The PDK used here is IHP SG13G2 with a modified .lib file: the timing, capacitance and power values were changed, while the .lef, .gds and wire RC files are unchanged. All results below are for the modified .lib, and differ from what the original PDK gives.

==> src/rtl/adc_frontend_emu_if.sv <==
// Interface bundle between the DAQ readout and the ADC front-end emulator.
// The readout side (master) drives the strobes and the trigger enable.
// The emulator side (slave) drives the serial lanes, the trigger, busy and the error flags.
interface adc_frontend_emu_if #(
    parameter int unsigned NUM_LANES = 5
);
    logic                 sensor_clk;
    logic                 sensor_rst;
    logic                 adc_cnv;
    logic                 adc_clk;
    logic                 trg_en;
    logic [NUM_LANES-1:0] adc_data;
    logic                 trg_out;
    logic                 busy;
    logic [1:0]           err_sticky;

    modport master (
        output sensor_clk, sensor_rst, adc_cnv, adc_clk, trg_en,
        input  adc_data, trg_out, busy, err_sticky
    );

    modport slave (
        input  sensor_clk, sensor_rst, adc_cnv, adc_clk, trg_en,
        output adc_data, trg_out, busy, err_sticky
    );
endinterface

==> src/rtl/adc_frontend_emu.sv <==
// Sensor-side emulator of the BPM front-end board.
// Responds to the readout strobes (sensor_clk, sensor_rst, adc_cnv, adc_clk) by
// serialising a known per-lane pattern on the ADC lanes, and generates a periodic
// external trigger. All strobes are asynchronous to clk and are synchronised here.
// Optional feature: define ADC_EMU_LFSR_EN to XOR LFSR noise into the low sample bits.
module adc_frontend_emu #(
    parameter int unsigned NUM_LANES    = 5,
    parameter int unsigned ADC_BITS     = 16,
    parameter int unsigned NUM_CHANNELS = 64,
    parameter int unsigned CONV_CYCLES  = 40,
    parameter int unsigned TRG_PERIOD   = 100000,
    parameter int unsigned TRG_WIDTH    = 8
) (
    input  logic              clk,
    input  logic              reset_n,
    adc_frontend_emu_if.slave bus
);
    localparam int unsigned CHW = (NUM_CHANNELS > 1) ? $clog2(NUM_CHANNELS) : 1;
    localparam int unsigned CW  = $clog2(CONV_CYCLES + 1);
    localparam int unsigned BW  = $clog2(ADC_BITS + 1);
    localparam int unsigned TW  = $clog2(TRG_PERIOD + 1);

    typedef enum logic [1:0] {
        ST_IDLE  = 2'd0,
        ST_CONV  = 2'd1,
        ST_SHIFT = 2'd2
    } state_e;

    // ------------------------------------------------------------------
    // Strobe synchronisers: two flops, then a third flop holding the
    // previous synchronised level for edge detection.
    // Bit order of the 4-bit vectors: {adc_clk, adc_cnv, sensor_rst, sensor_clk}.
    // ------------------------------------------------------------------
    logic [3:0] pins_w;
    logic [3:0] sync1_q, sync2_q;
    logic [2:0] prev_q;   // {adc_clk, adc_cnv, sensor_clk}; sensor_rst is used as a level
    logic       sclk_rise_w, srst_lvl_w, cnv_rise_w, aclk_fall_w;

    assign pins_w = {bus.adc_clk, bus.adc_cnv, bus.sensor_rst, bus.sensor_clk};

    // Synchronise the asynchronous strobes and keep the previous level for edge detection.
    // NOTE: registers are written with non-blocking assignments so every flop samples pre-edge values.
    always_ff @(posedge clk or negedge reset_n) begin
        if (!reset_n) begin
            sync1_q <= '0;
            sync2_q <= '0;
            prev_q  <= '0;
        end else begin
            sync1_q <= pins_w;
            sync2_q <= sync1_q;
            prev_q  <= {sync2_q[3], sync2_q[2], sync2_q[0]};
        end
    end

    assign sclk_rise_w = sync2_q[0] & ~prev_q[0];
    assign srst_lvl_w  = sync2_q[1];
    assign cnv_rise_w  = sync2_q[2] & ~prev_q[1];
    assign aclk_fall_w = ~sync2_q[3] & prev_q[2];

    // ------------------------------------------------------------------
    // Channel / frame counters
    // ------------------------------------------------------------------
    logic [CHW-1:0] chan_q;
    logic [15:0]    frame_q;

    // Advance the channel on sensor_clk; sensor_rst holds it at zero and wins over sensor_clk.
    always_ff @(posedge clk or negedge reset_n) begin
        if (!reset_n) begin
            chan_q  <= '0;
            frame_q <= '0;
        end else if (srst_lvl_w) begin
            chan_q  <= '0;
        end else if (sclk_rise_w) begin
            if (chan_q == CHW'(NUM_CHANNELS - 1)) begin
                chan_q  <= '0;
                frame_q <= frame_q + 16'd1;
            end else begin
                chan_q  <= chan_q + CHW'(1);
            end
        end
    end

    // ------------------------------------------------------------------
    // Conversion / serialisation FSM state
    // ------------------------------------------------------------------
    state_e                              state_q, state_d;
    logic [CW-1:0]                       conv_cnt_q, conv_cnt_d;
    logic [BW-1:0]                       bit_cnt_q, bit_cnt_d;
    logic [NUM_LANES-1:0][ADC_BITS-1:0]  shreg_q, shreg_d;
    logic [1:0]                          err_q, err_d;
    logic [NUM_LANES-1:0][ADC_BITS-1:0]  sample_w;

`ifdef ADC_EMU_LFSR_EN
    logic [15:0] lfsr_q;

    // Step the noise LFSR once per captured conversion (x^16+x^14+x^13+x^11+1).
    always_ff @(posedge clk or negedge reset_n) begin
        if (!reset_n) begin
            lfsr_q <= 16'hACE1;
        end else if (state_q == ST_CONV && conv_cnt_q == '0) begin
            lfsr_q <= {lfsr_q[14:0], lfsr_q[15] ^ lfsr_q[13] ^ lfsr_q[12] ^ lfsr_q[10]};
        end
    end
`endif

    // Per-lane sample: lane index, channel and low frame bits packed into one word.
    for (genvar l = 0; l < NUM_LANES; l++) begin : g_sample
        logic [ADC_BITS-1:0] pattern;
        assign pattern = ADC_BITS'((32'(l) << 13)
                                 | ((32'(chan_q) & 32'h7F) << 6)
                                 | 32'(frame_q[5:0]));
`ifdef ADC_EMU_LFSR_EN
        assign sample_w[l] = pattern ^ ADC_BITS'(lfsr_q[3:0] ^ 4'(l));
`else
        assign sample_w[l] = pattern;
`endif
    end

    // Register the FSM state, counters, shift registers and sticky error flags.
    // NOTE: the shift registers are reset too because they feed adc_data directly.
    always_ff @(posedge clk or negedge reset_n) begin
        if (!reset_n) begin
            state_q    <= ST_IDLE;
            conv_cnt_q <= '0;
            bit_cnt_q  <= '0;
            shreg_q    <= '0;
            err_q      <= '0;
        end else begin
            state_q    <= state_d;
            conv_cnt_q <= conv_cnt_d;
            bit_cnt_q  <= bit_cnt_d;
            shreg_q    <= shreg_d;
            err_q      <= err_d;
        end
    end

    // Next-state logic: start conversion, count busy time, capture and shift, flag protocol errors.
    // NOTE: every signal gets a default first so no path leaves one unassigned (no latches).
    always_comb begin
        state_d    = state_q;
        conv_cnt_d = conv_cnt_q;
        bit_cnt_d  = bit_cnt_q;
        shreg_d    = shreg_q;
        err_d      = err_q;
        unique case (state_q)
            ST_IDLE: begin
                if (cnv_rise_w) begin
                    state_d    = ST_CONV;
                    conv_cnt_d = CW'(CONV_CYCLES - 1);
                end
            end
            ST_CONV: begin
                if (aclk_fall_w) begin
                    err_d[0] = 1'b1;
                end
                if (conv_cnt_q == '0) begin
                    state_d   = ST_SHIFT;
                    shreg_d   = sample_w;
                    bit_cnt_d = '0;
                end else begin
                    conv_cnt_d = conv_cnt_q - CW'(1);
                end
            end
            ST_SHIFT: begin
                if (cnv_rise_w) begin
                    // A new conversion request aborts the readout and restarts conversion.
                    err_d[1]   = 1'b1;
                    state_d    = ST_CONV;
                    conv_cnt_d = CW'(CONV_CYCLES - 1);
                    shreg_d    = '0;
                end else if (aclk_fall_w) begin
                    if (bit_cnt_q == BW'(ADC_BITS - 1)) begin
                        state_d = ST_IDLE;
                        shreg_d = '0;
                    end else begin
                        bit_cnt_d = bit_cnt_q + BW'(1);
                        for (int l = 0; l < int'(NUM_LANES); l++) begin
                            shreg_d[l] = shreg_q[l] << 1;
                        end
                    end
                end
            end
            default: begin
                state_d = ST_IDLE;
                shreg_d = '0;
            end
        endcase
    end

    // Drive each lane with the MSB of its shift register while serialising.
    logic [NUM_LANES-1:0] adc_data_w;
    always_comb begin
        adc_data_w = '0;
        if (state_q == ST_SHIFT) begin
            for (int l = 0; l < int'(NUM_LANES); l++) begin
                adc_data_w[l] = shreg_q[l][ADC_BITS-1];
            end
        end
    end

    // ------------------------------------------------------------------
    // Periodic trigger
    // ------------------------------------------------------------------
    logic [TW-1:0] trg_cnt_q;
    logic          trg_q;

    // Free-running period counter while enabled; the pulse covers the first TRG_WIDTH counts.
    always_ff @(posedge clk or negedge reset_n) begin
        if (!reset_n) begin
            trg_cnt_q <= '0;
            trg_q     <= 1'b0;
        end else if (!bus.trg_en) begin
            trg_cnt_q <= '0;
            trg_q     <= 1'b0;
        end else begin
            trg_q     <= (32'(trg_cnt_q) < TRG_WIDTH);
            trg_cnt_q <= (trg_cnt_q == TW'(TRG_PERIOD - 1)) ? '0 : trg_cnt_q + TW'(1);
        end
    end

    assign bus.adc_data   = adc_data_w;
    assign bus.trg_out    = trg_q;
    assign bus.busy       = (state_q == ST_CONV);
    assign bus.err_sticky = err_q;
endmodule

==> src/flat_wrapper.sv <==
// flat-port wrapper written by rule: the top's interface ports become plain ports
module adc_frontend_emu_flat 
#(
    parameter int unsigned NUM_LANES    = 5,
    parameter int unsigned ADC_BITS     = 16,
    parameter int unsigned NUM_CHANNELS = 64,
    parameter int unsigned CONV_CYCLES  = 40,
    parameter int unsigned TRG_PERIOD   = 100000,
    parameter int unsigned TRG_WIDTH    = 8
)
  (clk, reset_n, bus_sensor_clk, bus_sensor_rst, bus_adc_cnv, bus_adc_clk, bus_trg_en, bus_adc_data, bus_trg_out, bus_busy, bus_err_sticky);
  adc_frontend_emu_if #(.NUM_LANES(NUM_LANES)) bus_i ();
  input  logic clk;
  input  logic reset_n;
  input wire logic [$bits(bus_i.sensor_clk)-1:0] bus_sensor_clk;
  input wire logic [$bits(bus_i.sensor_rst)-1:0] bus_sensor_rst;
  input wire logic [$bits(bus_i.adc_cnv)-1:0] bus_adc_cnv;
  input wire logic [$bits(bus_i.adc_clk)-1:0] bus_adc_clk;
  input wire logic [$bits(bus_i.trg_en)-1:0] bus_trg_en;
  output wire logic [$bits(bus_i.adc_data)-1:0] bus_adc_data;
  output wire logic [$bits(bus_i.trg_out)-1:0] bus_trg_out;
  output wire logic [$bits(bus_i.busy)-1:0] bus_busy;
  output wire logic [$bits(bus_i.err_sticky)-1:0] bus_err_sticky;
  assign bus_i.sensor_clk = bus_sensor_clk;
  assign bus_i.sensor_rst = bus_sensor_rst;
  assign bus_i.adc_cnv = bus_adc_cnv;
  assign bus_i.adc_clk = bus_adc_clk;
  assign bus_i.trg_en = bus_trg_en;
  assign bus_adc_data = bus_i.adc_data;
  assign bus_trg_out = bus_i.trg_out;
  assign bus_busy = bus_i.busy;
  assign bus_err_sticky = bus_i.err_sticky;
  adc_frontend_emu #(.NUM_LANES(NUM_LANES), .ADC_BITS(ADC_BITS), .NUM_CHANNELS(NUM_CHANNELS), .CONV_CYCLES(CONV_CYCLES), .TRG_PERIOD(TRG_PERIOD), .TRG_WIDTH(TRG_WIDTH)) u_core (.clk(clk), .reset_n(reset_n), .bus(bus_i));
endmodule
==> config.mk <==
export PLATFORM = ihp-sg13g2
export DESIGN_NAME = adc_frontend_emu_flat
export DESIGN_NICKNAME = d
export VERILOG_FILES = /design/src/rtl/adc_frontend_emu_if.sv /design/src/rtl/adc_frontend_emu.sv /design/src/flat_wrapper.sv
export SDC_FILE = /design/constraint.sdc
export NUM_CORES = 1
export LEC_CHECK = 0
export BUFFER_PORTS_ARGS = -buffer_cell sg13g2_buf_2
export CORE_MARGIN = 24
export CORE_UTILIZATION = 65
export DETAILED_ROUTE_END_ITERATION = 16
export LIB_FILES = /design/modified/sg13g2_stdcell_typ_1p20V_25C.lib
export PLACE_DENSITY_LB_ADDON = 0.1
export SLEW_MARGIN = 20
export SYNTH_ARGS = -nofsm -noshare
export SYNTH_HDL_FRONTEND = slang
export SYNTH_SLANG_ARGS = --single-unit
==> constraint.sdc <==
create_clock -name clk -period 3.05 [get_ports clk]
set_input_delay 0.7625 -clock clk [delete_from_list [all_inputs] [get_ports clk]]
set_output_delay 0.7625 -clock clk [all_outputs]
set_load 0.03 [all_outputs]
==> ihp-sg13g2_excerpts/config.mk <==
# From ihp-sg13g2/config.mk (excerpt)
# A value set with ?= is a default, which the design's own settings replace.
export DONT_USE_CELLS += \
sg13g2_lgcp_1 \
sg13g2_sighold \
sg13g2_slgcp_1 \
sg13g2_dfrbp_2
export CORE_MARGIN ?= 17.5
export PLACE_DENSITY ?= 0.65
export MIN_ROUTING_LAYER    ?= Metal2
export MAX_ROUTING_LAYER    ?= Metal5
==> ihp-sg13g2_excerpts/tech.lef <==
# From ihp-sg13g2/lef/sg13g2_tech.lef (excerpt)
LAYER Metal2
  TYPE ROUTING ;
  DIRECTION VERTICAL ;
  PITCH 0.48 ;
  WIDTH 0.20 ;
END Metal2
LAYER Metal3
  TYPE ROUTING ;
  DIRECTION HORIZONTAL ;
  PITCH 0.42 ;
  WIDTH 0.20 ;
END Metal3
LAYER Metal4
  TYPE ROUTING ;
  DIRECTION VERTICAL ;
  PITCH 0.48 ;
  WIDTH 0.20 ;
END Metal4
LAYER Metal5
  TYPE ROUTING ;
  DIRECTION HORIZONTAL ;
  PITCH 0.42 ;
  WIDTH 0.20 ;
END Metal5
# From ihp-sg13g2/lef/sg13g2_stdcell.lef (excerpt)
SITE CoreSite
  CLASS CORE ;
  SIZE 0.48 BY 3.78 ;
END CoreSite
==> ihp-sg13g2_excerpts/setRC.tcl <==
# From ihp-sg13g2/setRC.tcl (excerpt)
# Resistance in kohm and capacitance in pF, per um of wire. Final timing uses extracted values instead.
set_layer_rc -layer Metal2 -resistance 2.53519E-03 -capacitance 1.69121E-04
set_layer_rc -layer Metal3 -resistance 1.54329E-03 -capacitance 1.82832E-04
set_layer_rc -layer Metal4 -resistance 6.31424E-04 -capacitance 1.66454E-04
set_layer_rc -layer Metal5 -resistance 6.84051E-04 -capacitance 8.57431E-05
set_wire_rc -signal -resistance 2.07259E-03 -capacitance 1.73072E-04
set_wire_rc -clock -resistance 2.48603E-03 -capacitance 1.44812E-04
==> ihp-sg13g2_excerpts/modified/cells.lib <==
/* Modified .lib (not the original IHP SG13G2 values) */
/* An excerpt, not the whole library; the values are the modified ones that the flow read. It holds,
   for a selection of cell families, the type with the most total area after synthesis of run 1.
   Some cells of the worst setup path after layout of run 1 are included. Delay tables are given for
   some arcs of that path, cut to the rows and columns near its slews and loads. Further tables are
   examples, with their first few index points only. Other cells, attributes and tables are omitted.
   */
/* /design/modified/sg13g2_stdcell_typ_1p20V_25C.lib (modified) */
library (sg13g2_stdcell_typ_1p20V_25C) {
  delay_model : table_lookup;
  capacitive_load_unit (1,pf);
  leakage_power_unit : "1pW";
  time_unit : "1ns";
  voltage_unit : "1V";
  nom_voltage : 1.2;
  power_lut_template (POWER_7x7ds1) {
    variable_1 : input_transition_time;
    variable_2 : total_output_net_capacitance;
  }
  lu_table_template (TIMING_DELAY_7x7ds1) {
    variable_1 : input_net_transition;
    variable_2 : total_output_net_capacitance;
  }
  power_lut_template (passive_POWER_7x1ds1) {
    variable_1 : input_transition_time;
  }
  cell (sg13g2_a21o_1) {
    area : 12.7008;
    cell_leakage_power : 330.839;
    pin (X) {
      direction : "output";
      function : "((A1*A2)+B1)";
      timing () {
        related_pin : "A1";
        timing_sense : positive_unate;
        timing_type : combinational;
        cell_rise (TIMING_DELAY_7x7ds1) {
          index_1 ("0.0186, 0.0966, 0.174");
          index_2 ("0.001, 0.0234, 0.039");
          values ( \
            "0.112268, 0.210529, 0.271707", \
            "0.162134, 0.260568, 0.321717", \
            "0.197473, 0.297468, 0.358664" \
          );
        }
      }
    }
    pin (A1) {
      direction : "input";
      capacitance : 0.00206536;
    }
    pin (A2) {
      direction : "input";
      capacitance : 0.00213358;
    }
    pin (B1) {
      direction : "input";
      capacitance : 0.00200004;
    }
  }
  cell (sg13g2_and2_1) {
    area : 9.072;
    cell_leakage_power : 284.853;
    pin (X) {
      direction : "output";
      function : "(A*B)";
      timing () {
        related_pin : "B";
        timing_sense : positive_unate;
        timing_type : combinational;
        cell_rise (TIMING_DELAY_7x7ds1) {
          index_1 ("0.0966, 0.174, 0.3294");
          index_2 ("0.001, 0.0234");
          values ( \
            "0.162851, 0.274262", \
            "0.196576, 0.309904", \
            "0.245222, 0.362589" \
          );
        }
      }
      internal_power () {
        related_pin : "B";
        rise_power (POWER_7x7ds1) {
          index_1 ("0.0186, 0.0966");
          index_2 ("0.001, 0.0234, 0.039");
          values ( \
            "0.00945607, 0.0099431, 0.00994595", \
            "0.00915774, 0.00959372, 0.00971029" \
          );
        }
      }
    }
    pin (A) {
      direction : "input";
      capacitance : 0.00249171;
    }
    pin (B) {
      direction : "input";
      capacitance : 0.0024854;
    }
  }
  cell (sg13g2_buf_2) {
    area : 9.072;
    pin (X) {
      direction : "output";
      function : "A";
      timing () {
        related_pin : "A";
        timing_sense : positive_unate;
        timing_type : combinational;
        cell_rise (TIMING_DELAY_7x7ds1) {
          index_1 ("0.0186, 0.0966");
          index_2 ("0.001, 0.0468");
          values ( \
            "0.100362, 0.225902", \
            "0.16738, 0.294854" \
          );
        }
      }
    }
    pin (A) {
      direction : "input";
      capacitance : 0.00222637;
    }
  }
  cell (sg13g2_buf_8) {
    area : 23.5872;
    cell_leakage_power : 1316.11;
    pin (X) {
      direction : "output";
      function : "A";
    }
    pin (A) {
      direction : "input";
      capacitance : 0.00728091;
    }
  }
  cell (sg13g2_dfrbpq_1) {
    area : 48.9888;
    cell_leakage_power : 913.824;
    pin (Q) {
      direction : "output";
      function : "IQ";
      timing () {
        related_pin : "CLK";
        timing_sense : non_unate;
        timing_type : rising_edge;
        cell_rise (TIMING_DELAY_7x7ds1) {
          index_1 ("0.0186, 0.0966");
          index_2 ("0.0234, 0.039");
          values ( \
            "0.221556, 0.264872", \
            "0.259702, 0.303134" \
          );
        }
      }
    }
    pin (CLK) {
      direction : "input";
      capacitance : 0.00224344;
      internal_power () {
        rise_power (passive_POWER_7x1ds1) {
          index_1 ("0.0186, 0.0966, 0.174");
          values ( \
            "0.0154655, 0.0149247, 0.0149617" \
          );
        }
      }
    }
    pin (D) {
      direction : "input";
      capacitance : 0.00114989;
    }
    pin (RESET_B) {
      direction : "input";
      capacitance : 0.00412019;
    }
    ff (IQ,IQN) {
      clear : "RESET_B'";
      clocked_on : "CLK";
      next_state : "D";
    }
  }
  cell (sg13g2_inv_1) {
    area : 5.4432;
    cell_leakage_power : 137.347;
    pin (Y) {
      direction : "output";
      function : "!(A)";
      timing () {
        related_pin : "A";
        timing_sense : negative_unate;
        timing_type : combinational;
        cell_rise (TIMING_DELAY_7x7ds1) {
          index_1 ("0.0186, 0.0966");
          index_2 ("0.001, 0.0234");
          values ( \
            "0.027968, 0.11546", \
            "0.0541734, 0.173235" \
          );
        }
      }
    }
    pin (A) {
      direction : "input";
      capacitance : 0.00283878;
    }
  }
  cell (sg13g2_mux2_1) {
    area : 18.144;
    cell_leakage_power : 403.996;
    pin (X) {
      direction : "output";
      function : "(!S*A0)+(S*A1)";
      timing () {
        related_pin : "A0";
        timing_sense : positive_unate;
        timing_type : combinational;
        cell_rise (TIMING_DELAY_7x7ds1) {
          index_1 ("0.0186, 0.0966");
          index_2 ("0.001, 0.0234");
          values ( \
            "0.141528, 0.268037", \
            "0.205147, 0.332252" \
          );
        }
      }
    }
    pin (A0) {
      direction : "input";
      capacitance : 0.00222444;
    }
    pin (A1) {
      direction : "input";
      capacitance : 0.00230769;
    }
    pin (S) {
      direction : "input";
      capacitance : 0.00404025;
    }
  }
  cell (sg13g2_nand2_1) {
    area : 7.2576;
    cell_leakage_power : 125.118;
    pin (Y) {
      direction : "output";
      function : "!(A*B)";
      timing () {
        related_pin : "A";
        timing_sense : negative_unate;
        timing_type : combinational;
        cell_rise (TIMING_DELAY_7x7ds1) {
          index_1 ("0.0186, 0.0966, 0.174");
          index_2 ("0.001, 0.0234, 0.039");
          values ( \
            "0.029079, 0.111181, 0.166523", \
            "0.0559432, 0.165777, 0.223092", \
            "0.0693495, 0.209034, 0.273196" \
          );
        }
      }
    }
    pin (A) {
      direction : "input";
      capacitance : 0.00219331;
    }
    pin (B) {
      direction : "input";
      capacitance : 0.00226337;
    }
  }
  cell (sg13g2_nor2_1) {
    area : 7.2576;
    cell_leakage_power : 106.142;
    pin (Y) {
      direction : "output";
      function : "!(A+B)";
    }
    pin (A) {
      direction : "input";
      capacitance : 0.00291905;
    }
    pin (B) {
      direction : "input";
      capacitance : 0.0028023;
    }
  }
  cell (sg13g2_nor2b_1) {
    area : 9.072;
    pin (Y) {
      direction : "output";
      function : "!(A+!B_N)";
      timing () {
        related_pin : "B_N";
        timing_sense : positive_unate;
        timing_type : combinational;
        cell_rise (TIMING_DELAY_7x7ds1) {
          index_1 ("0.0966, 0.174");
          index_2 ("0.0234, 0.039, 0.0648");
          values ( \
            "0.305711, 0.421902, 0.61349", \
            "0.333757, 0.449906, 0.641633" \
          );
        }
      }
    }
    pin (A) {
      direction : "input";
      capacitance : 0.00280654;
    }
    pin (B_N) {
      direction : "input";
      capacitance : 0.00217529;
    }
  }
  cell (sg13g2_o21ai_1) {
    area : 9.072;
    cell_leakage_power : 151.968;
    pin (Y) {
      direction : "output";
      function : "!((A1+A2)*B1)";
      timing () {
        related_pin : "A1";
        timing_sense : negative_unate;
        timing_type : combinational;
        cell_rise (TIMING_DELAY_7x7ds1) {
          index_1 ("0.0186, 0.0966, 0.174");
          index_2 ("0.001, 0.0234, 0.039");
          values ( \
            "0.110957, 0.371221, 0.549433", \
            "0.158278, 0.425013, 0.603696", \
            "0.189047, 0.47105, 0.650386" \
          );
        }
      }
    }
    pin (A1) {
      direction : "input";
      capacitance : 0.00313554;
    }
    pin (A2) {
      direction : "input";
      capacitance : 0.00310676;
    }
    pin (B1) {
      direction : "input";
      capacitance : 0.00298496;
    }
  }
  cell (sg13g2_or3_1) {
    area : 12.7008;
    cell_leakage_power : 252.381;
    pin (X) {
      direction : "output";
      function : "(A+B+C)";
      timing () {
        related_pin : "A";
        timing_sense : positive_unate;
        timing_type : combinational;
        cell_rise (TIMING_DELAY_7x7ds1) {
          index_1 ("0.0186, 0.0966");
          index_2 ("0.001, 0.0234, 0.039");
          values ( \
            "0.108455, 0.222091, 0.295524", \
            "0.177143, 0.291441, 0.364807" \
          );
        }
      }
    }
    pin (A) {
      direction : "input";
      capacitance : 0.00215321;
    }
    pin (B) {
      direction : "input";
      capacitance : 0.00209793;
    }
    pin (C) {
      direction : "input";
      capacitance : 0.00199456;
    }
  }
  cell (sg13g2_xnor2_1) {
    area : 14.5152;
    cell_leakage_power : 292.15;
    pin (Y) {
      direction : "output";
      function : "!(A^B)";
      timing () {
        related_pin : "A";
        timing_sense : non_unate;
        timing_type : combinational;
        cell_rise (TIMING_DELAY_7x7ds1) {
          index_1 ("0.0186, 0.0966, 0.174");
          index_2 ("0.001, 0.0234, 0.039");
          values ( \
            "0.070171, 0.240475, 0.356488", \
            "0.1057, 0.281972, 0.398454", \
            "0.127771, 0.317813, 0.435301" \
          );
        }
      }
      internal_power () {
        related_pin : "B";
        rise_power (POWER_7x7ds1) {
          index_1 ("0.0186, 0.0966, 0.174");
          index_2 ("0.001, 0.0234, 0.039");
          values ( \
            "0.00652282, 0.00649571, 0.00634773", \
            "0.00624633, 0.0063756, 0.00634418", \
            "0.0062509, 0.00638703, 0.00634194" \
          );
        }
      }
    }
    pin (A) {
      direction : "input";
      capacitance : 0.004385;
    }
    pin (B) {
      direction : "input";
      capacitance : 0.00396888;
    }
  }
}
# results with the modified .lib
======== Cells and area after synthesis of run 1, for the excerpt's cell types ========
cells by type
  library cell      number  area of all instances (sq um)
  dfrbpq_1          80      3919.1
  xnor2_1           20      290.3
  and2_1            28      254.0
  mux2_1            13      235.9
  nor2_1            29      210.5
  nand2_1           24      174.2
  a21o_1            13      165.1
  o21ai_1           17      154.2
  inv_1             16      87.1
  buf_8             3       70.8
  nor2b_1           7       63.5
  or3_1             2       25.4
  buf_2             2       18.1
  other types (22)  94      1173.6
  total             348     6841.8

======== Cell delays on the worst setup path of the routed design of run 1 ========
Loads are pin plus wire capacitance. Wire resistance can move a delay away from a plain table lookup.
launch
  kind .................................... flip-flop to output port
  clock arrival at the launching flip-flop .. 0.6078 ns
arc by arc
  library cell  pins      edge in and out  input wire delay (ns)  input slew (ns)  fanout  load capacitance (pF)  arc delay (ns)
  dfrbpq_1      CLK -> Q  rise -> rise     0.0000                 0.0645           7       0.0293                 0.2602
  nor2b_1       B_N -> Y  rise -> rise     0.0004                 0.1246           6       0.0244                 0.3234
  and2_1        B -> X    rise -> rise     0.0001                 0.2777           1       0.0060                 0.2551
  buf_2         A -> X    rise -> rise     0.0001                 0.0688           1       0.0357                 0.2390
at the end point
  data arrival time ....................... 1.6869 ns
  required time ........................... 2.2875 ns
  setup slack ............................. 0.6006 ns

# results with the modified .lib
==> results of run 1 <==
[how the worst max path moves through the flow]
stage	to	slack, ps
floorplan	bus_adc_data[0]	1400
global placement	u_core.shreg_q[71]$_DFFE_PN0P_	800
detailed placement	u_core.shreg_q[70]$_DFFE_PN0P_	770
CTS	bus_busy	570
global route	bus_busy	410
finish	bus_adc_data[2]	600
[per-stage QoR]
stage,std cells,area (um^2),total power [uW]
2_1_floorplan,348,6842,2429
3_5_place_dp,377,6987,2486
3_3_place_gp,377,6987,2473
4_1_cts,394,7379,3252
6_report,394,7379,3233
5_1_grt,394,7379,3336
[Yosys cell counts (2+ instances only)]
library cell	instances	area, um^2
a21o_1	13	165.1
and4_1	4	58.06
o21ai_1	17	154.2
or3_1	2	25.40
nor2b_1	7	63.50
mux2_1	13	235.9
xor2_1	7	101.6
nand4_1	11	119.8
nor3_1	7	63.50
nand2_1	24	174.2
nand3b_1	2	25.40
nand3_1	11	99.79
buf_2	2	18.14
nor4_1	10	108.9
xnor2_1	20	290.3
inv_1	16	87.09
buf_8	3	70.76
nand2b_1	6	54.43
mux2_2	11	219.5
and3_1	2	25.40
nor2_1	29	210.5
and2_1	28	254.0
a22oi_1	8	86.79
dfrbpq_1	80	3919
buf_1	5	36.29
[metal layers]
layer | global-route usage (%) | vias up | share of wire, %
Metal5 | 0 | - | 0
Metal2 | 16.53 | 1097 | 56
Metal4 | 0.2882 | 0 | 4.1
Metal1 | - | 1361 | -
Metal3 | 9.160 | 79 | 40
[area by class of cell]
class | count | area, um^2 | area share (%)
Sequential cell | 80 | 3919 | 53.11
Multi-Input combinational cell | 240 | 2651 | 35.92
Clock buffer | 17 | 391.9 | 5.311
Timing Repair Buffer | 41 | 330.2 | 4.475
Inverter | 16 | 87.09 | 1.180
[worst reg2reg max path, delay by kind of cell, from the launching register on]
family,cells,stage delay [ps]
buffers and inverters,2,750
multiplexers,1,190
flip-flops,1,220
AO/OA/AOI/OAI,2,820
AND/OR/NAND/NOR,1,210
[cell families after synthesis]
| logic type | count (synthesis) | synth area share, % |
|---|---|---|
| flops | 80 | 57.28 |
| simple gates | 149 | 20.08 |
| xor+xnor | 27 | 5.728 |
| compound gates | 40 | 6.281 |
| mux | 24 | 6.656 |
| buf+inv | 28 | 3.978 |
[power by group through the flow]
stage,clock network (uW),logic (uW),registers (uW)
6_report,789,251,2190
5_1_grt,854,280,2200
4_1_cts,805,253,2190
3_5_place_dp,0,253,2230
3_3_place_gp,0,245,2230
2_1_floorplan,0,212,2220
[flip-flops by register name, summed over array words and instances (netlist names)]
name and flops:
u_core.bit_cnt_q 5, u_core.conv_cnt_q 6, u_core.trg_cnt_q 17, u_core.bus.trg_out 1
u_core.prev_q 3, u_core.sync1_q 4, u_core.frame_q 6, u_core.sync2_q 4
u_core.state_q 2, u_core.bus.err_sticky 2, u_core.chan_q 6, u_core.shreg_q 24
==> flow_summary.yaml, run 1 <==
pwr:
  swShare_pct: 11.93
  internal-power_uw: 2847
  p_sw_uw: 385.8
  pwr-share-comb_pct: 7.8
  power_density_nw_per_um2: 438.2
  leakagePower_uw: 0.3122
  peakVddDrop_uv: 2888
  p_seq_share_pct: 67.8
  clockPowerShare_pct: 24.4
detailed_routing:
  wl_metal3_mm: 3.751
  vias: 2537
  viasPerCell: 6.439
  routed_wl_mm: 9.378
  drt-metal2-wl_mm: 5.239
  drtIter0Drc: 221
  ant_nets: 0
  detail_route.first_pass.iterations: 4
  wl_per_cell_um: 23.80
  wl_metal4_um: 387
  route.detailed.drc: 0
sta:
  slew_violations: 0
  setup_viol: 0
  max_freq_ghz: 0.4083
  fin_crit_ps: 2449
  tightestPinTransition_ps: 686.8
  post-route-period-util_pct: 80.31
  whs_ps: 197.4
  hold_viol_final: 0
  grt_setup_unrepaired: "false"
  drv_fanout: 1
  finClkSkew_ps: 5.360
  finalWorstSetupSlack_ps: 600.6
  slew_headroom_pct: 72.61
  finalSetupTns_ps: 0
cts:
  cts_buffer_depth: 2
  cts_sinks: 80
  cts-resized-gates: 0
  clockRootBuffer: "buf_4"
  clk_pin_slew_ps: 70
  cts_tree: "done"
  cts_made_buffers: 17
  htree_levels: 4
  post-cts-setup-buffer-count: 0
  cts_hold_buf: 0
  clkLatencyLatePin_ps: 610
setup_path:
  crit_path_end_kind: "output port"
  r2r-end: "u_core.shreg_q[68]$_DFFE_PN0P_"
  ff2ff_path_depth: 6
  cp_max_fo: 7
  path_buf_inv: 1
  critical_path.max_stage_delay_ps: 320
  crit_path_start_kind: "flop"
  crit_required_ps: 2290
  regToRegSetupSlack_ps: 730
  path_cells: "nor2b_1 -> and2_1 -> buf_2"
  critPathKind: "reg2out"
  cp.arrival_ps: 1690
  cp_num_cells: 3
  path_delay_family: "simple AND/OR/NAND/NOR gates"
  slowest_stage: "nor2b_1"
  cp-startpoint: "u_core.state_q[1]$_DFFE_PN0P_"
  r2r_start: "u_core.bit_cnt_q[1]$_DFFE_PN0P_"
yosys:
  yosys_warnings: 1
  synth_fp_nets: 355
  synth-main-ff-cell: "dfrbpq_1"
  ys_types: 35
  syn_area_um2: 6842
  synth_cells: 348
  syn_area_per_cell_um2: 19.66
  synth.yosys.seq_area_share_pct: 57.28
  ys_seq_elements: 80
run_status:
  status: "finished, violations left"
  violations: "fanout limit"
grt:
  grt_max_degree: 17
  grt_pass1_wl_mm: 15.99
  antenna_found_initial: 0
  grt_pass1_vias: 2621
  track_usage_pct: 6.269
  gr-total-overflow: 0
die:
  die-area_um2: 22680
  nWellTaps: 0
  floorplan.die.width_um: 150.6
  initial_core_util_pct: 68.09
  row_count: 26
  die-height_um: 150.6
  ioPinCount: 16
  core_area_um2: 10050
layout:
  final_cell_mix: "80 x dfrbpq_1, 29 x nor2_1, 28 x and2_1"
  area_growth_pct: 7.849
  final_common_cell: "dfrbpq_1"
  fill_cells: 421
  final_util_pct: 73.44
  diodes: 0
  drive_above_1_share_pct: 12.94
  num-nets-final: 403
placement:
  dpl.hpwl_mm: 7.083
  io_buffers: 15
  finalWeightedCongestion: 0.4534
  place_ws_ps: 769.9
hold_path:
  hp-class: "reg2reg"
  min_delay_worst_endpoint: "u_core.sync2_q[0]$_DFF_PN0_"
  hold_start: "u_core.sync1_q[0]$_DFF_PN0_"
  whs_path_depth: 0
run:
  drv_cap: 0
(Power assumes the default switching activity.)
==> run 2, diff against run 1 <==
- CORE_UTILIZATION: 65 -> 54
- clock period: 3.05 -> 2.1 ns (I/O delays scaled with it)
# results with the modified .lib
==> run 2 against run 1 <==
Sequential power grew 46%. Sequential share of layout area shrank 1.7 points. Critical endpoint is now bus_adc_data[3]. Via count up 3.2%. Critical path depth stayed put. The run still ends with fanout limit unresolved. Largest power group unchanged. Wire length increased by 4.0%. First-iteration DRC count down 50%. Combinational power increased by 68%. Clock skew up 2.4 ps. Worst setup slack worse by 490 ps. Critical path type unchanged. Global-route usage shrank 0.77 points. Non-clock buffer count is 16 higher.
==> flow_summary.yaml, run 2 (synthesis gave the netlist of run 1 again) <==
sta:
  post-route-period-util_pct: 94.64
  whs_ps: 200.2
  finClkSkew_ps: 7.731
  finalSetupTns_ps: 0
  tightestPinTransition_ps: 536.9
  max_freq_ghz: 0.5031
  slew_headroom_pct: 78.59
  grt_setup_unrepaired: "true"
  finalWorstSetupSlack_ps: 112.5
  fin_crit_ps: 1988
  slew_violations: 0
  hold_viol_final: 0
  drv_fanout: 1
  setup_viol: 0
layout:
  reg.largest.list: "u_core.shreg_q (24), u_core.trg_cnt_q (17)"
  diodes: 0
  num-nets-final: 419
  drive_above_1_share_pct: 14.88
  final_common_cell: "dfrbpq_1"
  largest_reg_flops: 24
  area_growth_pct: 11.43
  final_cell_mix: "78 x dfrbpq_1, 29 x nor2_1, 29 x buf_1"
  regMostFlops: "u_core.shreg_q"
detailed_routing:
  vias: 2617
  wl_per_cell_um: 23.79
  drtIter0Drc: 111
  ant_nets: 0
  route.detailed.drc: 0
  viasPerCell: 6.383
  drt-metal2-wl_mm: 5.447
  wl_metal3_mm: 4.040
  routed_wl_mm: 9.754
  detail_route.first_pass.iterations: 4
  wl_metal4_um: 262
  highest_layer: "Metal5"
die:
  die-height_um: 160.6
  core_area_um2: 12310
  nWellTaps: 0
  initial_core_util_pct: 55.57
  floorplan.die.width_um: 160.6
  die-area_um2: 25780
  row_count: 29
  ioPinCount: 16
run:
  drv_cap: 0
grt:
  grt_pass1_wl_mm: 16.50
  grt_pass1_vias: 2679
  track_usage_pct: 5.495
  antenna_found_initial: 0
  grt_max_degree: 17
  gr-total-overflow: 0
setup_path:
  crit_path_end_kind: "output port"
  path_cells: "nor2b_2 -> and2_1 -> buf_8"
  crit_required_ps: 1570
  cp_max_fo: 6
  critical_path.max_stage_delay_ps: 230
  slowest_stage: "and2_1"
  crit_path_start_kind: "flop"
  cp.arrival_ps: 1460
  path_delay_family: "simple AND/OR/NAND/NOR gates"
  critPathKind: "reg2out"
  path_buf_inv: 1
run_status:
  violations: "fanout limit"
  status: "finished, violations left"
cts:
  clkLatencyLatePin_ps: 610
  cts_sinks: 80
  cts_made_buffers: 17
  clk_pin_slew_ps: 70
  clockRootBuffer: "buf_4"
  htree_levels: 4
  cts_buffer_depth: 2
  cts_tree: "done"
pwr:
  power_density_nw_per_um2: 625.4
  leakagePower_uw: 0.4730
  peakVddDrop_uv: 9565
  power.total_uw: 4768
placement:
  io_buffers: 15
  finalWeightedCongestion: 0.4760
  place_ws_ps: 155.2
  dpl.hpwl_mm: 7.078
hold_path:
  hp-class: "reg2reg"
run 2: cell types whose count changed in the layout (fill, tap and decap cells not counted), sizes merged:
| cell | delta |
|---|---|
| buf | +12 |
| dlygate4sd3 | +4 |
run 2: area by class of cell:
class	count	area [um^2]
repair buffers	57	566.1
inverters	16	88.91
multi-input cells	240	2654
flip-flops and latches	80	3923
fillers	618	4688
clock buffers	17	391.9
run 2: final timing paths:
path                                                   from                              to  slack, ps  cells past startpoint
max                           u_core.state_q[1]$_DFFE_PN0P_                 bus_adc_data[3]        110                      3
min                             u_core.sync1_q[0]$_DFF_PN0_     u_core.sync2_q[0]$_DFF_PN0_        200                      0
max reg2reg                u_core.conv_cnt_q[0]$_DFFE_PN0P_  u_core.shreg_q[47]$_DFFE_PN0P_        160                      5
min reg2reg                     u_core.sync1_q[0]$_DFF_PN0_     u_core.sync2_q[0]$_DFF_PN0_        200                      0
max in group asynchronous                           reset_n     u_core.sync1_q[1]$_DFF_PN0_       1100                      3
min in group asynchronous                           reset_n     u_core.sync2_q[2]$_DFF_PN0_        260                      1
run 2: where the power goes:
part / internal, uW / switching (uW)
logic: 238 / 184
clock network: 831 / 328
registers: 3110 / 75.5
run 2: repair_timing:
action | in CTS | in global routing
resized for setup | 5 | 10
hold buffers | 0 | 4
pin swaps | 0 | 5
endpoints found under the hold margin | 0 | 4
endpoints found under the setup margin | 5 | 15
setup buffers | 1 | 5
cloned | 0 | 0
run 2: metrics by stage:
stage | utilization (%) | instances | instance area, um^2
finish | 61.92 | 410 | 7624
global route | 61.92 | 410 | 7624
CTS | 60.57 | 401 | 7457
detailed placement | 57.18 | 383 | 7040
global placement | 57.18 | 383 | 7040
floorplan | - | 348 | 6842
run 2: per-layer routing:
layer,GRT usage [%],vias up
Metal2,14.59,1182
Metal1,-,1389
Metal5,0,-
Metal4,0,2
Metal3,8.125,44
==> run 3, diff against run 2 <==
- CELL_PAD_IN_SITES_DETAIL_PLACEMENT: default -> 1
- CELL_PAD_IN_SITES_GLOBAL_PLACEMENT: default -> 1
- CORE_UTILIZATION: 54 -> 45
# results with the modified .lib
==> run 3 against run 2 <==
Largest cell class unchanged. Register-to-register slack better by 70 ps. Non-clock buffer count up 1. Sequential power about the same. Worst setup slack worse by 28 ps. Critical endpoint is now bus_adc_data[0]. Flip-flop and latch count unchanged. Clock skew down 1.5 ps. Count of clock-buffer cells in the layout unchanged. Cell count up 0.24%. The flow still finishes with violations (fanout limit).
==> flow_summary.yaml, run 3 (synthesis gave the netlist of run 1 again) <==
cts:
  cts_made_buffers: 17
  cts_buffer_depth: 2
  cts_tree: "done"
  htree_levels: 4
  cts_sinks: 80
  clk_pin_slew_ps: 70
  clkLatencyLatePin_ps: 610
  clockRootBuffer: "buf_4"
layout:
  reg.largest.list: "u_core.shreg_q (24), u_core.trg_cnt_q (17)"
  fill_cells: 899
  largest_reg_flops: 24
  final_common_cell: "dfrbpq_1"
  seqCellArea_um2: 3923
  regMostFlops: "u_core.shreg_q"
  final_util_pct: 53.01
  area_growth_pct: 11.56
  final_cell_mix: "78 x dfrbpq_1, 34 x buf_1, 29 x nor2_1"
  diodes: 0
  multi_input_area_um2: 2660
  num-nets-final: 420
  finalInstanceArea_um2: 7633
  drive_above_1_share_pct: 14.11
sta:
  slew_violations: 0
  whs_ps: 201.4
  fin_crit_ps: 2016
  grt_setup_unrepaired: "true"
  max_freq_ghz: 0.4962
  tightestPinTransition_ps: 562.6
  post-route-period-util_pct: 95.98
  slew_headroom_pct: 77.56
  drv_fanout: 1
  hold_viol_final: 0
  setup_viol: 0
  finClkSkew_ps: 6.281
detailed_routing:
  wl_per_cell_um: 25.53
  ant_nets: 0
  viasPerCell: 6.377
  detail_route.first_pass.iterations: 4
  drtIter0Drc: 94
  vias: 2621
  route.detailed.drc: 0
  routed_wl_mm: 10.49
grt:
  antenna_found_initial: 0
  grt_pass1_wl_mm: 17.96
  grt_pass1_vias: 2923
  grt_max_degree: 17
  gr-total-overflow: 0
  track_usage_pct: 5.288
pwr:
  power_density_nw_per_um2: 625.2
  leakagePower_uw: 0.5952
  peakVddDrop_uv: 9023
die:
  core_area_um2: 14400
  ioPinCount: 16
  initial_core_util_pct: 47.52
  floorplan.die.width_um: 171.3
  die-area_um2: 29350
  nWellTaps: 0
  row_count: 31
  die-height_um: 171.3
placement:
  finalWeightedCongestion: 0.4490
  io_buffers: 15
  place_area_um2: 7054
  dpl.hpwl_mm: 7.722
run:
  drv_cap: 0
setup_path:
  crit_required_ps: 1570
  crit_path_end_kind: "output port"
  cp.arrival_ps: 1490
  critPathKind: "reg2out"
  cp_max_fo: 6
  regToRegSetupSlack_ps: 230
  crit_path_start_kind: "flop"
run_status:
  violations: "fanout limit"
  status: "finished, violations left"
hold_path:
  hp-class: "reg2reg"
run 3: changes by cell type in the layout (fill, tap and decap cells not counted):
| cell | previous run | this run |
|---|---|---|
| inv_4 | 0 | 1 |
| nand2b_1 | 6 | 5 |
| nand2b_2 | 0 | 1 |
| inv_2 | 1 | 0 |
| buf_1 | 29 | 34 |
| buf_2 | 19 | 15 |
run 3: per-layer routing:
layer	vias up	wire (um)	GRT usage, %
Metal1	1391	-	-
Metal2	1215	5783	13.24
Metal3	15	4634	8.439
Metal4	0	74	0
Metal5	-	0	0
run 3: per-stage QoR:
step	power [uW]	cells	worst slack, ps	setup TNS (ps)
CTS	4786	403	19.78	0
finish	4772	411	84.49	0
global placement	3618	386	221.9	0
global route	4927	411	-41.46	-123.5
detailed placement	3630	386	134.9	0
floorplan	3527	348	509.4	0
run 3: timing repair:
| item | in CTS | in global routing |
|---|---|---|
| hold buffers | 0 | 4 |
| cloned | 0 | 0 |
| setup endpoints to repair | 5 | 8 |
| setup buffers | 0 | 4 |
| endpoints found under the hold margin | 0 | 4 |
| pin swaps | 1 | 2 |
| gates resized for setup | 8 | 9 |
run 3: final cells by class:
type                    instances  share of cell area [%]
repair buffers                 58                   7.416
multi-input cells             240                   34.85
inverters                      16                   1.212
clock buffers                  17                   5.134
flip-flops and latches         80                   51.39
run 3: power by group:
part	switching, uW	internal (uW)
Sequential	77.5	3110
Clock	328	831
Combinational	189	235
run 3: path summary, 6_finish.rpt:
path / start / to / depth (start not counted)
setup / recovery: u_core.state_q[1]$_DFFE_PN0P_ / bus_adc_data[0] / 3
max in group asynchronous: reset_n / u_core.bus.err_sticky[0]$_DFFE_PN0P_ / 3
min in group asynchronous: reset_n / u_core.trg_cnt_q[11]$_DFF_PN0_ / 2
setup reg to reg: u_core.conv_cnt_q[0]$_DFFE_PN0P_ / u_core.shreg_q[47]$_DFFE_PN0P_ / 5
hold / removal: u_core.sync1_q[2]$_DFF_PN0_ / u_core.sync2_q[2]$_DFF_PN0_ / 0
hold reg to reg: u_core.sync1_q[2]$_DFF_PN0_ / u_core.sync2_q[2]$_DFF_PN0_ / 0
run 3: worst max-delay path, cell delays in order (launching register included):
cell and delay, ps:
dfrbpq_2 220, nor2b_2 230, and2_1 240, buf_8 190
